File: config.mk
export PLATFORM = asap7
export DESIGN_NAME = sum3_rr_scheduler
export DESIGN_NICKNAME = d
export VERILOG_FILES = /design/src/rtl/sum3_rr_scheduler.sv
export SDC_FILE = /design/constraint.sdc
export NUM_CORES = 1
export LEC_CHECK = 0
export BUFFER_PORTS_ARGS = -buffer_cell BUFx4_ASAP7_75t_R
export CAP_MARGIN = 20
export CORE_MARGIN = 1.5
export CORE_UTILIZATION = 25
export CORNER = BC
export CTS_CLUSTER_DIAMETER = 5
export CTS_CLUSTER_SIZE = 20
export DETAILED_ROUTE_END_ITERATION = 8
export MAX_ROUTING_LAYER = M5
export PLACE_DENSITY = 0.58
export SYNTH_ARGS = -nofsm -noshare
export SYNTH_HDL_FRONTEND = slang
export SYNTH_SLANG_ARGS = --single-unit
export TNS_END_PERCENT = 1
File: constraint.sdc
# times in ps, capacitances in fF
create_clock -name clk -period 375 [get_ports clk]
set_clock_uncertainty 5 [all_clocks]
set_input_delay 75 -clock clk [delete_from_list [all_inputs] [get_ports clk]]
set_output_delay 75 -clock clk [all_outputs]
set_load 2 [all_outputs]
File: src/rtl/sum3_rr_scheduler.sv
// Two-requester round-robin front end for one registered f = a + b + (c ? d : e) datapath.
// Results are returned in order on a single valid/ready port, tagged with the requester id.
module sum3_rr_scheduler #(
  parameter int unsigned WIDTH = 16
) (
  input  logic             clk,
  input  logic             rst_n,
  input  logic             req0_valid,
  output logic             req0_ready,
  input  logic [WIDTH-1:0] req0_a,
  input  logic [WIDTH-1:0] req0_b,
  input  logic             req0_c,
  input  logic [WIDTH-1:0] req0_d,
  input  logic [WIDTH-1:0] req0_e,
  input  logic             req1_valid,
  output logic             req1_ready,
  input  logic [WIDTH-1:0] req1_a,
  input  logic [WIDTH-1:0] req1_b,
  input  logic             req1_c,
  input  logic [WIDTH-1:0] req1_d,
  input  logic [WIDTH-1:0] req1_e,
  output logic             res_valid,
  input  logic             res_ready,
  output logic [WIDTH-1:0] res_f,
  output logic             res_id,
  output logic             busy,
  output logic [15:0]      ops_done
);

  typedef enum logic [1:0] {StIdle, StExec, StHold} state_e;

  state_e           state_q, state_d;
  logic             prio_q;
  logic [WIDTH-1:0] a_q, b_q, d_q, e_q;
  logic             c_q, id_q;
  logic [WIDTH-1:0] f_q;
  logic             res_id_q;
  logic [15:0]      ops_q;

  logic grant_any, grant1, xfer, res_hs;

  // Contention is resolved by prio_q; a lone requester wins outright.
  always_comb begin
    grant_any = req0_valid | req1_valid;
    grant1    = (req0_valid & req1_valid) ? prio_q : req1_valid;
    xfer      = (state_q == StIdle) & grant_any;
    res_hs    = (state_q == StHold) & res_ready;
  end

  always_ff @(posedge clk or negedge rst_n) begin
    if (!rst_n) begin
      state_q <= StIdle;
    end else begin
      state_q <= state_d;
    end
  end

  always_comb begin
    state_d = state_q;
    unique case (state_q)
      StIdle:  if (xfer) state_d = StExec;
      StExec:  state_d = StHold;
      StHold:  if (res_hs) state_d = StIdle;
      default: state_d = StIdle;
    endcase
  end

  always_comb begin
    req0_ready = (state_q == StIdle) & grant_any & ~grant1;
    req1_ready = (state_q == StIdle) & grant1;
    res_valid  = (state_q == StHold);
    busy       = (state_q != StIdle);
  end

  always_ff @(posedge clk or negedge rst_n) begin
    if (!rst_n) begin
      prio_q   <= 1'b0;
      a_q      <= '0;
      b_q      <= '0;
      c_q      <= 1'b0;
      d_q      <= '0;
      e_q      <= '0;
      id_q     <= 1'b0;
      f_q      <= '0;
      res_id_q <= 1'b0;
      ops_q    <= 16'd0;
    end else begin
      if (xfer) begin
        a_q    <= grant1 ? req1_a : req0_a;
        b_q    <= grant1 ? req1_b : req0_b;
        c_q    <= grant1 ? req1_c : req0_c;
        d_q    <= grant1 ? req1_d : req0_d;
        e_q    <= grant1 ? req1_e : req0_e;
        id_q   <= grant1;
        prio_q <= ~grant1;
      end
      if (state_q == StExec) begin
        f_q      <= a_q + b_q + (c_q ? d_q : e_q);
        res_id_q <= id_q;
      end
      if (res_hs) begin
        ops_q <= ops_q + 16'd1;
      end
    end
  end

  assign res_f    = f_q;
  assign res_id   = res_id_q;
  assign ops_done = ops_q;

endmodule

File: asap7_excerpts/config.mk
# Some lines of asap7/config.mk
# A value set with ?= is a default, which the design's own settings replace.
export DONT_USE_CELLS          = *x1p*_ASAP7* *xp*_ASAP7*
export DONT_USE_CELLS          += SDF* ICG*
export MIN_ROUTING_LAYER       ?= M2
export MIN_CLK_ROUTING_LAYER   ?= M4
export MAX_ROUTING_LAYER       ?= M7
File: asap7_excerpts/tech.lef
# Some lines of asap7/lef/asap7_tech_1x_201209.lef
LAYER M2
  TYPE ROUTING ;
  DIRECTION HORIZONTAL ;
  WIDTH 0.018 ;
  PITCH 0.045 0.036 ;
END M2
LAYER M3
  TYPE ROUTING ;
  DIRECTION VERTICAL ;
  PITCH 0.036 ;
  WIDTH 0.018 ;
END M3
LAYER M4
  TYPE ROUTING ;
  DIRECTION HORIZONTAL ;
  PITCH 0.048 ;
  WIDTH 0.024 ;
END M4
LAYER M5
  TYPE ROUTING ;
  DIRECTION VERTICAL ;
  PITCH 0.048 ;
  WIDTH 0.024 ;
END M5
LAYER M6
  TYPE ROUTING ;
  DIRECTION HORIZONTAL ;
  PITCH 0.064 ;
  WIDTH 0.032 ;
END M6
LAYER M7
  TYPE ROUTING ;
  DIRECTION VERTICAL ;
  PITCH 0.064 ;
  WIDTH 0.032 ;
  TYPE ROUTING ;
  DIRECTION VERTICAL ;
END M7
# Some lines of asap7/lef/asap7sc7p5t_28_R_1x_220121a.lef
SITE asap7sc7p5t
  CLASS CORE ;
  SIZE 0.054 BY 0.270 ;
END asap7sc7p5t
File: asap7_excerpts/setRC.tcl
# Some lines of asap7/setRC.tcl
# Resistance in kohm and capacitance in fF, per um of wire. Final timing uses extracted values instead.
set_layer_rc -layer M2 -resistance 4.62311E-02 -capacitance 1.84542E-01
set_layer_rc -layer M3 -resistance 3.63251E-02 -capacitance 1.53955E-01
set_layer_rc -layer M4 -resistance 2.03083E-02 -capacitance 1.89434E-01
set_layer_rc -layer M5 -resistance 1.93005E-02 -capacitance 1.71593E-01
set_layer_rc -layer M6 -resistance 1.18619E-02 -capacitance 1.76146E-01
set_layer_rc -layer M7 -resistance 1.25311E-02 -capacitance 1.47030E-01
set_wire_rc -signal -resistance 3.23151E-02 -capacitance 1.73323E-01
set_wire_rc -clock -resistance 5.13971E-02 -capacitance 1.44549E-01
File: asap7_excerpts/cells.lib
/* Excerpt of the cell library that the flow read, with its values unchanged. It holds, for a
   selection of cell families, the type with the most instances after synthesis of the first run. It
   also covers part of the worst setup path after synthesis of the first run. Delay tables are given
   for some arcs of that path. Of an arc's conditions, only those that set its delay on the path are
   kept. All files have the units and conditions of the first. Other cells, attributes and tables
   are omitted. */
/* asap7/lib/NLDM/asap7sc7p5t_AO_RVT_FF_nldm_211120.lib.gz */
library (asap7sc7p5t_AO_RVT_FF_nldm_211120) {
  delay_model : table_lookup;
  capacitive_load_unit (1,ff);
  leakage_power_unit : "1pW";
  time_unit : "1ps";
  voltage_unit : "1V";
  input_threshold_pct_fall : 50;
  input_threshold_pct_rise : 50;
  nom_temperature : 0;
  nom_voltage : 0.77;
  output_threshold_pct_fall : 50;
  output_threshold_pct_rise : 50;
  slew_lower_threshold_pct_fall : 10;
  slew_lower_threshold_pct_rise : 10;
  slew_upper_threshold_pct_fall : 90;
  slew_upper_threshold_pct_rise : 90;
  operating_conditions (PVT_0P77V_0C) {
    process : 1;
    temperature : 0;
    voltage : 0.77;
  }
  cell (AO221x1_ASAP7_75t_R) {
    area : 0.1458;
    leakage_power () {
      value : 77.6341;
    }
    pin (Y) {
      direction : output;
      function : "(A1 * A2) + (B1 * B2) + (C)";
      max_capacitance : 46.08;
    }
    pin (A1) {
      direction : input;
      capacitance : 0.524398;
    }
    pin (A2) {
      direction : input;
      capacitance : 0.490212;
    }
    pin (B1) {
      direction : input;
      capacitance : 0.570435;
    }
    pin (B2) {
      direction : input;
      capacitance : 0.537586;
    }
    pin (C) {
      direction : input;
      capacitance : 0.534412;
    }
  }
}
/* asap7/lib/NLDM/asap7sc7p5t_INVBUF_RVT_FF_nldm_220122.lib.gz */
library (asap7sc7p5t_INVBUF_RVT_FF_nldm_211120) {
  lu_table_template (delay_template_7x7_x1) {
    variable_1 : input_net_transition;
    variable_2 : total_output_net_capacitance;
  }
  cell (BUFx2_ASAP7_75t_R) {
    area : 0.0729;
    pin (Y) {
      direction : output;
      function : "A";
      max_capacitance : 92.16;
      timing () {
        related_pin : "A";
        timing_sense : positive_unate;
        timing_type : combinational;
        cell_rise (delay_template_7x7_x1) {
          index_1 ("5, 10, 20, 40, 80, 160, 320");
          index_2 ("1.44, 2.88, 5.76, 11.52, 23.04, 46.08, 92.16");
          values ( \
            "12.833, 15.1458, 19.2469, 27.0069, 42.2618, 72.6543, 133.354", \
            "14.375, 16.6819, 20.7855, 28.5441, 43.7948, 74.1835, 134.892", \
            "17.1077, 19.4002, 23.4934, 31.2509, 46.5124, 76.8973, 137.61", \
            "20.8177, 23.184, 27.2907, 35.1222, 50.3904, 80.7705, 141.482", \
            "25.6039, 28.1015, 32.3042, 40.0777, 55.4388, 85.8452, 146.558", \
            "31.6728, 34.398, 38.8072, 46.5747, 61.8341, 92.0182, 152.527", \
            "38.4882, 41.6179, 46.4592, 54.3858, 69.8277, 100.137, 160.306" \
          );
        }
      }
    }
    pin (A) {
      direction : input;
      capacitance : 0.577042;
    }
  }
  cell (INVx1_ASAP7_75t_R) {
    area : 0.04374;
    leakage_power () {
      value : 32.6162;
    }
    pin (Y) {
      direction : output;
      function : "!A";
      max_capacitance : 46.08;
    }
    pin (A) {
      direction : input;
      capacitance : 0.683716;
    }
  }
}
/* asap7/lib/NLDM/asap7sc7p5t_OA_RVT_FF_nldm_211120.lib.gz */
library (asap7sc7p5t_OA_RVT_FF_nldm_211120) {
  lu_table_template (delay_template_7x7_x1) {
    variable_1 : input_net_transition;
    variable_2 : total_output_net_capacitance;
  }
  cell (OA211x2_ASAP7_75t_R) {
    area : 0.11664;
    pin (Y) {
      direction : output;
      function : "(A1 * B * C) + (A2 * B * C)";
      max_capacitance : 92.16;
      timing () {
        related_pin : "C";
        timing_sense : positive_unate;
        timing_type : combinational;
        when : "(A1 * A2 * B)";
        cell_fall (delay_template_7x7_x1) {
          index_1 ("5, 10, 20, 40, 80, 160, 320");
          index_2 ("1.44, 2.88, 5.76, 11.52, 23.04, 46.08, 92.16");
          values ( \
            "27.1437, 30.0481, 34.6625, 42.3958, 56.3538, 83.3534, 137.074", \
            "28.6706, 31.5883, 36.2155, 43.9349, 57.895, 84.929, 138.605", \
            "31.9513, 34.8739, 39.486, 47.2416, 61.2327, 88.2592, 141.959", \
            "39.046, 41.9706, 46.5695, 54.2892, 68.2576, 95.2904, 148.977", \
            "51.105, 54.2167, 59.0118, 66.8086, 80.8461, 107.709, 161.442", \
            "68.6112, 72.0345, 77.2663, 85.5249, 99.8177, 126.838, 180.398", \
            "94.7547, 98.6063, 104.514, 113.382, 128.08, 155.176, 208.584" \
          );
        }
      }
    }
    pin (A1) {
      direction : input;
      capacitance : 0.541166;
    }
    pin (A2) {
      direction : input;
      capacitance : 0.570419;
    }
    pin (B) {
      direction : input;
      capacitance : 0.437017;
    }
    pin (C) {
      direction : input;
      capacitance : 0.447261;
    }
  }
}
/* asap7/lib/NLDM/asap7sc7p5t_SIMPLE_RVT_FF_nldm_211120.lib.gz */
library (asap7sc7p5t_SIMPLE_RVT_FF_nldm_250407) {
  lu_table_template (delay_template_7x7) {
    variable_1 : input_net_transition;
    variable_2 : total_output_net_capacitance;
  }
  cell (AND2x2_ASAP7_75t_R) {
    area : 0.08748;
    cell_leakage_power : 91.3895;
    leakage_power () {
      value : 91.3895;
    }
    pin (Y) {
      direction : output;
      function : "(A * B)";
      max_capacitance : 92.16;
    }
    pin (A) {
      direction : input;
      capacitance : 0.565527;
    }
    pin (B) {
      direction : input;
      capacitance : 0.577011;
    }
  }
  cell (FAx1_ASAP7_75t_R) {
    area : 0.20412;
    pin (CON) {
      direction : output;
      function : "(!A * !B) + (!A * !CI) + (!B * !CI)";
      max_capacitance : 46.08;
    }
    pin (SN) {
      direction : output;
      function : "(A * B * !CI) + (A * !B * CI) + (!A * B * CI) + (!A * !B * !CI)";
      max_capacitance : 46.08;
      timing () {
        related_pin : "CI";
        timing_sense : positive_unate;
        timing_type : combinational;
        when : "(!A * B)";
        cell_fall (delay_template_7x7) {
          index_1 ("5, 10, 20, 40, 80, 160, 320");
          index_2 ("0.72, 1.44, 2.88, 5.76, 11.52, 23.04, 46.08");
          values ( \
            "26.2513, 35.3848, 53.402, 89.0951, 160.297, 302.656, 587.313", \
            "27.638, 36.8233, 54.9027, 90.6886, 161.961, 304.28, 588.675", \
            "30.5261, 39.8049, 57.9584, 93.8075, 165.103, 307.413, 591.867", \
            "35.7476, 45.6047, 64.1416, 100.149, 171.524, 313.858, 598.42", \
            "43.4081, 54.8763, 75.4232, 112.767, 184.471, 326.955, 611.678", \
            "54.2142, 67.8727, 92.079, 134.595, 209.984, 353.174, 637.708", \
            "69.7499, 86.1384, 115.123, 165.58, 252.409, 404.132, 690.442" \
          );
        }
      }
    }
    pin (A) {
      direction : input;
      capacitance : 2.04328;
    }
    pin (B) {
      direction : input;
      capacitance : 2.24198;
    }
    pin (CI) {
      direction : input;
      capacitance : 1.65129;
    }
  }
  cell (NOR2x1_ASAP7_75t_R) {
    area : 0.08748;
    cell_leakage_power : 45.8729;
    leakage_power () {
      value : 45.8729;
    }
    pin (Y) {
      direction : output;
      function : "(!A * !B)";
      max_capacitance : 46.08;
    }
    pin (A) {
      direction : input;
      capacitance : 1.08944;
    }
    pin (B) {
      direction : input;
      capacitance : 1.10419;
    }
  }
}
/* asap7/lib/NLDM/asap7sc7p5t_SEQ_RVT_FF_nldm_220123.lib */
library (asap7sc7p5t_SEQ_RVT_FF_nldm_220123) {
  cell (DFFASRHQNx1_ASAP7_75t_R) {
    area : 0.37908;
    leakage_power () {
      value : 190.671;
    }
    pin (QN) {
      direction : output;
      function : "IQN";
      max_capacitance : 46.08;
    }
    pin (CLK) {
      direction : input;
      capacitance : 0.503152;
    }
    pin (D) {
      direction : input;
      capacitance : 0.623429;
    }
    pin (RESETN) {
      direction : input;
      capacitance : 0.802909;
    }
    pin (SETN) {
      direction : input;
      capacitance : 1.16446;
    }
    ff (IQN,IQNN) {
      clear : "!SETN";
      clocked_on : "CLK";
      next_state : "!D";
      preset : "!RESETN";
    }
  }
}
# ---- Cells and area after synthesis of the first run, for the excerpt's cell types
# cell_type n area_um2
set synth_cells_by_type {}
lappend synth_cells_by_type {DFFASRHQNx1 102 38.666}
lappend synth_cells_by_type {INVx1 72 3.149}
lappend synth_cells_by_type {NOR2x1 71 6.211}
lappend synth_cells_by_type {AO221x1 66 9.623}
lappend synth_cells_by_type {AND2x2 29 2.537}
lappend synth_cells_by_type {BUFx2 29 2.114}
lappend synth_cells_by_type {FAx1 16 3.266}
lappend synth_cells_by_type {OA211x2 6 0.700}
lappend synth_cells_by_type {{types not in the excerpt (24)} 162 19.668}
lappend synth_cells_by_type {total 553 85.935}

# ---- Worst setup path after synthesis of the first run, arc by arc
# No wires, ideal clock.
dict set report synth_launch {
  path_type {reg-to-reg}
  launch_clock_arrival_ps 0.0
}
# cell_type pins edge_in_out input_slew_ps fanout load_cap_fF cell_delay_ps t_out_ps
set synth_arcs {}
lappend synth_arcs {DFFASRHQNx1 {CLK to QN} {rise to fall} 0.0 1 0.58 34.2 34.2}
lappend synth_arcs {BUFx2 {A to Y} {fall to fall} 13.4 9 5.68 22.0 56.2}
lappend synth_arcs {INVx1 {A to Y} {fall to rise} 17.1 7 6.71 25.2 81.4}
lappend synth_arcs {BUFx2 {A to Y} {rise to rise} 42.2 10 12.23 36.3 117.7}
lappend synth_arcs {AOI21x1 {A1 to Y} {rise to fall} 39.4 1 1.65 15.3 133.0}
lappend synth_arcs {FAx1 {CI to SN} {fall to fall} 18.9 3 2.28 50.1 183.1}
lappend synth_arcs {NOR2x1 {B to Y} {fall to rise} 39.6 2 3.28 22.1 205.2}
lappend synth_arcs {FAx1 {A to CON} {rise to fall} 29.5 2 1.74 20.2 225.4}
lappend synth_arcs {MAJx2 {A to Y} {fall to fall} 28.9 1 1.08 24.9 250.3}
lappend synth_arcs {MAJx2 {C to Y} {fall to fall} 9.1 2 1.69 21.0 271.3}
lappend synth_arcs {AO21x1 {A1 to Y} {fall to fall} 10.1 4 3.08 22.2 293.6}
lappend synth_arcs {OA31x2 {A2 to Y} {fall to fall} 18.2 3 2.62 21.9 315.4}
lappend synth_arcs {OR4x1 {B to Y} {fall to fall} 12.7 1 0.44 24.1 339.6}
lappend synth_arcs {OA211x2 {C to Y} {fall to fall} 8.5 1 0.62 26.6 366.1}
dict set report synth_path_end {
  t_arrival_ps 366.1
  required_ps 364.1
  path_slack_ps -2.1
}

==> results of run 1 <==
-- cell families after synthesis --
| kind of cell | after synthesis |
|---|---|
| AOI/OAI and AO/OA | 144 |
| xor gates and xnor gates | 39 |
| adders and majority gates | 26 |
| buffers and inverters | 103 |
| DFF | 102 |
| other | 1 |
| and+or+nand+nor | 138 |
-- placed cells by master (no fill, tap or decap), types with 6 or more instances in the layout --
master and count:
OR3x1 9, AND2x2 29, OAI21x1 7, MAJx2 10, AOI21x1 16, TIEHIx1 102, FAx1 16, INVx1 72
OA21x2 22, BUFx4 180, BUFx3 7, AO221x1 66, NAND2x1 10, OA211x2 6, NOR2x1 71, OR4x1 6
XNOR2x2 25, XOR2x2 12, DFFASRHQNx1 102, AO21x1 16
-- registers in the layout (all words and copies together) (netlist names) --
signal	cells
ops_done	16
b_q	16
c_q	1
id_q	1
a_q	16
state_q	2
res_f	16
prio_q	1
res_id	1
d_q	16
e_q	16
-- synth_stat cells --
cell type      n  area, sq um
MAJx2         10        1.312
OA22x2         5       0.7290
AND3x1         3       0.2624
OR3x1          9       0.7873
XNOR2x1        2       0.3499
BUFx2         29        2.114
AOI211x1       1       0.1750
OAI21x1        7       0.8165
AO21x1        16        1.400
XNOR2x2       25        4.010
OA211x2        6       0.6998
OR5x1          2       0.2333
INVx1         72        3.149
DFFASRHQNx1  102        38.67
AND2x2        29        2.537
AND4x1         1       0.1021
BUFx3          1      0.08748
NOR2x1        71        6.211
OA31x2         2       0.4374
AOI221x1       2       0.4082
FAx1          16        3.266
INVx2          1      0.05832
NAND3x1        2       0.3208
XOR2x2        12        1.925
TIEHIx1        1      0.04374
NAND2x1       10       0.8748
OR4x1          6       0.6124
AOI21x1       16        1.866
OR2x2          5       0.4374
OA222x2        1       0.1750
AO221x1       66        9.623
OA21x2        22        2.245
-- layout make-up --
class | instances | area (sq um) | share of cell area (%)
multi-input combinational | 347 | 41.82 | 37.28
sequential | 102 | 38.67 | 34.47
timing repair buffer | 180 | 18.36 | 16.37
tie | 102 | 4.461 | 3.978
tap | 136 | 3.966 | 3.536
inverter | 73 | 3.208 | 2.860
clock buffer | 12 | 1.341 | 1.196
clock inverter | 4 | 0.3499 | 0.3120
-- layer usage --
| metal | GRT usage [%] | wire, um | up-vias | share of wire (%) |
|---|---|---|---|---|
| M1 | - | - | 2287 | - |
| M2 | 13.34 | 909 | 3434 | 41 |
| M4 | 3.345 | 265 | 88 | 12 |
| M7 | - | 0 | - | 0 |
| M3 | 9.862 | 922 | 379 | 41 |
| M6 | - | 0 | 0 | 0 |
| M5 | 2.339 | 136 | 0 | 6.1 |
-- critical path, cell delays in order (launching register included) --
cell         delay, ps
DFFASRHQNx1         45
INVx1               25
BUFx6f              24
AOI21x1             13
FAx1                84
XOR2x2              46
AND4x1              29
AOI221x1            13
OA21x2              16
XOR2x2              23
OA21x2              14
-- what timing repair did --
item                       CTS  global route
setup buffers                0             1
setup endpoints to repair    0             1
hold endpoints to repair     0             0
-- metrics by stage --
step	setup slack (ps)	hold slack, ps	cell area (sq um)	utilization, %	std cells
4_1_cts	11.36	33.86	112.1	32.96	955
3_3_place_gp	22.16	34.40	110.4	32.46	939
5_1_grt	10.39	30.62	112.2	32.98	956
3_5_place_dp	15.16	35.01	110.4	32.46	939
2_1_floorplan	4.551	33.24	90.37	-	654
6_report	20.10	30.59	112.2	32.98	956
-- worst paths after layout --
check                           startpoint      endpoint  slack (ps)  depth (start not counted)
worst max-delay path                   c_q     res_f[13]          20                         10
min in group clk                      id_q          id_q          35                          1
worst min-delay path                 rst_n  ops_done[14]          31                          1
max in group asynchronous            rst_n       e_q[10]         250                          1
worst max register to register         c_q     res_f[13]          20                         10
worst min register to register        id_q          id_q          35                          1
==> impl_results.md, run 1 <==
- #FFs+latches synth: between 100 and 150
- CTS tree: done
- Register clock-pin slew on the reported worst setup and hold paths: between 20 and 25 ps
- Die Footprint: around 460 sq um
- Post-synthesis compound-gate area fraction: between 20 and 25%
- Nets@finish: just under 1000
- Max frequency: between 2000 and 3000 MHz
- DRT Pass-1 Iters: 4
- CP Data Required Time: approximately 410 ps
- Initial Util: around a quarter
- Post-DP HPWL: around 1800 um
- Mean number of vias per cell: about 6.5
- Status: completed
- Final worst path period share: 94.64%
- Worst Tran Pin Value: 280.4 ps
- Post-route setup TNS: 0 ps
- Ant. Diodes: 0
- Post-Syn Area: roughly 86 sq um
- Critical Path End Type: flop
- Top Ports: 172
- Clk buf depth: 2
- Avg Cell Area, Syn: approximately 0.16 sq um
- Post-CTS Hold Fix Bufs: 0
- Area Growth Syn to Fin: 30.52%
- FILL cells: approximately 1600
- Yosys Warn Count: 1
- Vias in the first global route: 5973
- CTS H-tree lvls: 3
- Crit path launch type: flop
- Vias: slightly above 6000
- Clk sinks: 102
- Drt total wl: roughly 2200 um
- Worst hold path class: in -> async
- Core box area: roughly 340 sq um
- Largest net degree at the start of global routing: between 100 and 150
- Tot GR Track Use: 7.564%
- Port bufs: around 170
- Remaining DRCs: 0
- Largest family of logic cells by synthesized area: compound AO/OA/AOI/OAI gates
- WP data arrival: 387 ps
- ANT nets after route: 0
- Critical setup path kind: reg -> reg
- PostCTS Resize Cnt: 0
- Max-cap viol count: 0
- Synth Instances: roughly 550
- Final max-slew violation count: 0
- Die width: roughly 22 um
- Worst slew margin: between 10% and 20%
- CP Max Fanout: 12
- Initial DRC count: 265
- TritonCTS buffer count: 9
- Simple-gate share of the synthesized area: between 10% and 20%
- Xor and xnor fraction of the mapped netlist area: approximately 7.3%
- Die Span Y: roughly 22 um
- GP Congestion: around 0.58
- Final global-route overflow total: 0
- Row Count: between 60 and 70
- WL/cell: 2.336 um
- First-pass GRT wire length: 3309 um
- Fraction of layout cells with a size suffix above 1: 38.29%
- Hold Fails Final Rpt: 0
- Clock root cell: BUFx4
- RSZ-0062 raised after global routing: false
- Yosys cell types: 32
- Finish-stage setup viols: 0
- Worst-Skew Late Latency: 52 ps
- Min cycle time layout: ~350 ps
- Post-synthesis sequential area ratio: between 40% and 50%
- Post-synthesis adder-cell area fraction: 5.327%
Power of run 1 is not shown: default switching activity piles up to over one toggle a cycle in this logic, so the estimate is an artifact.
==> inputs of run 2 (changes only) <==
--- a/config.mk
+++ b/config.mk
@@ -13,7 +13,6 @@
 export CTS_CLUSTER_DIAMETER = 5
 export CTS_CLUSTER_SIZE = 20
 export DETAILED_ROUTE_END_ITERATION = 8
-export MAX_ROUTING_LAYER = M5
 export PLACE_DENSITY = 0.58
 export SYNTH_ARGS = -nofsm -noshare
 export SYNTH_HDL_FRONTEND = slang
==> run 2 against run 1 <==
  * Non-clock buffer count rose by 2
  * Fmax down 1.9%
  * Routed wire length is 1.1% higher
  * First-iteration DRC count fell by 17%
  * Critical path depth rose by 2
  * Hold slack lost 7.3 ps
  * Sequential cell count unchanged
  * Global-route usage decreased by 1.7 points
  * Worst setup slack worse by 6.9 ps
==> impl_results.md, run 2 (synthesis gave the netlist of run 1 again) <==
- Post-DP HPWL: between 1500 and 2000 um
- Post-CTS Hold Fix Bufs: 0
- Postcts setup bufs: 0
- DRT Pass-1 Iters: 4
- CTS H-tree lvls: 3
- Tot GR Track Use: under 10%
- Vias in the first global route: between 5000 and 6000
- First-pass GRT wire length: ~3400 um
- Top Ports: ~170
- Mean number of vias per cell: roughly 6.6
- Nets@finish: a little under 1000
- Post-route setup TNS: 0 ps
- Clk buf depth: 2
- ANT nets after route: 0
- Critical Path End Type: flop
- Register clock-pin slew on the reported worst setup and hold paths: 23 ps
- Worst r2r dst: res_f[15]
- CP Data Required Time: 418 ps
- Row Count: 68
- RSZ-0062 raised after global routing: false
- Worst slew margin: between 50 and 60%
- Status: completed
- Die Span Y: 21.54 um
- Finish-stage setup viols: 0
- Vias: between 6000 and 7000
- Reg-to-Reg Start: c_q
- TritonCTS buffer count: 9
- Commonest non-fill, non-tap cells in the layout: BUFx4 (180), DFFASRHQNx1 (102), TIEHIx1 (102)
- WP data arrival: between 400 and 500 ps
- Remaining DRCs: 0
- Worst hold path class: in -> async
- CP Max Fanout: 17
- Hold Fails Final Rpt: 0
- Area Growth Syn to Fin: 31.06%
- FILL cells: 1601
- Drt total wl: between 2000 and 2500 um
- Max-cap viol count: 0
- Final worst path period share: a little over nine tenths
- PostCTS Resize Cnt: 0
- Fraction of layout cells with a size suffix above 1: 38.44%
- Clock root cell: BUFx4
- Critical setup path kind: reg -> reg
- Commonest non-fill, non-tap cell in the layout: BUFx4
- Initial Util: approximately 25%
- Core box area: around 340 sq um
- Setup ws final: roughly 13 ps
- Max frequency: ~2800 MHz
- Ant. Diodes: 0
- Pre-CTS WS: 16.61 ps
- Clk sinks: a little over 100
- Crit path launch type: flop
- WL/cell: approximately 2.4 um
- Port bufs: 171
- Worst Tran Pin Value: between 100 and 150 ps
- R2R depth: 12
- Initial DRC count: 220
- Final global-route overflow total: 0
- Reg2reg setup slack: 13 ps
- CTS tree: done
- Min cycle time layout: approximately 360 ps
- GP Congestion: approximately 0.54
- Final max-slew violation count: 0
- Largest net degree at the start of global routing: 67
- Die Footprint: 464.0 sq um
- Worst-Skew Late Latency: about 54 ps
- Die width: 21.54 um
[run 2: metrics by stage]
stage	util, %	area, sq um	hold WS, ps	cells
after global routing	33.12	112.6	21.16	958
final	33.12	112.6	23.24	958
after global placement	32.54	110.6	34.37	942
after CTS	33.12	112.6	25.13	958
after detailed placement	32.54	110.6	35.11	942
after floorplan	-	90.37	33.24	654
[run 2: worst max path at each step]
stage	endpoint	slack, ps	cells after the start	from
final	res_f[15]	13	12	c_q
after global routing	res_f[15]	0.03	12	c_q
after CTS	res_f[15]	14	12	c_q
after detailed placement	res_f[15]	17	12	c_q
after global placement	res_f[15]	21	12	c_q
after floorplan	res_f[15]	5	13	c_q
[run 2: cell type report]
type	instances	area, sq um	area share, %
tap	136	3.966	3.521
tie	102	4.461	3.961
clock buffer	9	0.9185	0.8155
sequential	102	38.67	34.33
timing repair buffer	182	18.53	16.45
inverter	73	3.208	2.848
multi-input combinational	347	41.82	37.13
clock inverter	7	1.064	0.9450
[run 2: layer usage]
| metal | global-route usage, % | wire length, um | up-vias |
|---|---|---|---|
| M3 | 9.843 | 926 | 376 |
| M1 | - | - | 2289 |
| M5 | 2.304 | 133 | 0 |
| M2 | 13.51 | 903 | 3536 |
| M4 | 3.681 | 294 | 93 |
| M7 | 0 | 0 | - |
| M6 | 0 | 0 | 0 |
[run 2: critical path: stages (launching register included)]
cell and delay (ps):
DFFASRHQNx1 45, BUFx3 25, AND2x2 21, AOI21x1 12
FAx1 54, NOR2x1 25, FAx1 22, MAJx2 25
MAJx2 22, AO21x1 24, OA31x2 23, OR4x1 25
OA211x2 27
Power of run 2 is left out for the same reason.
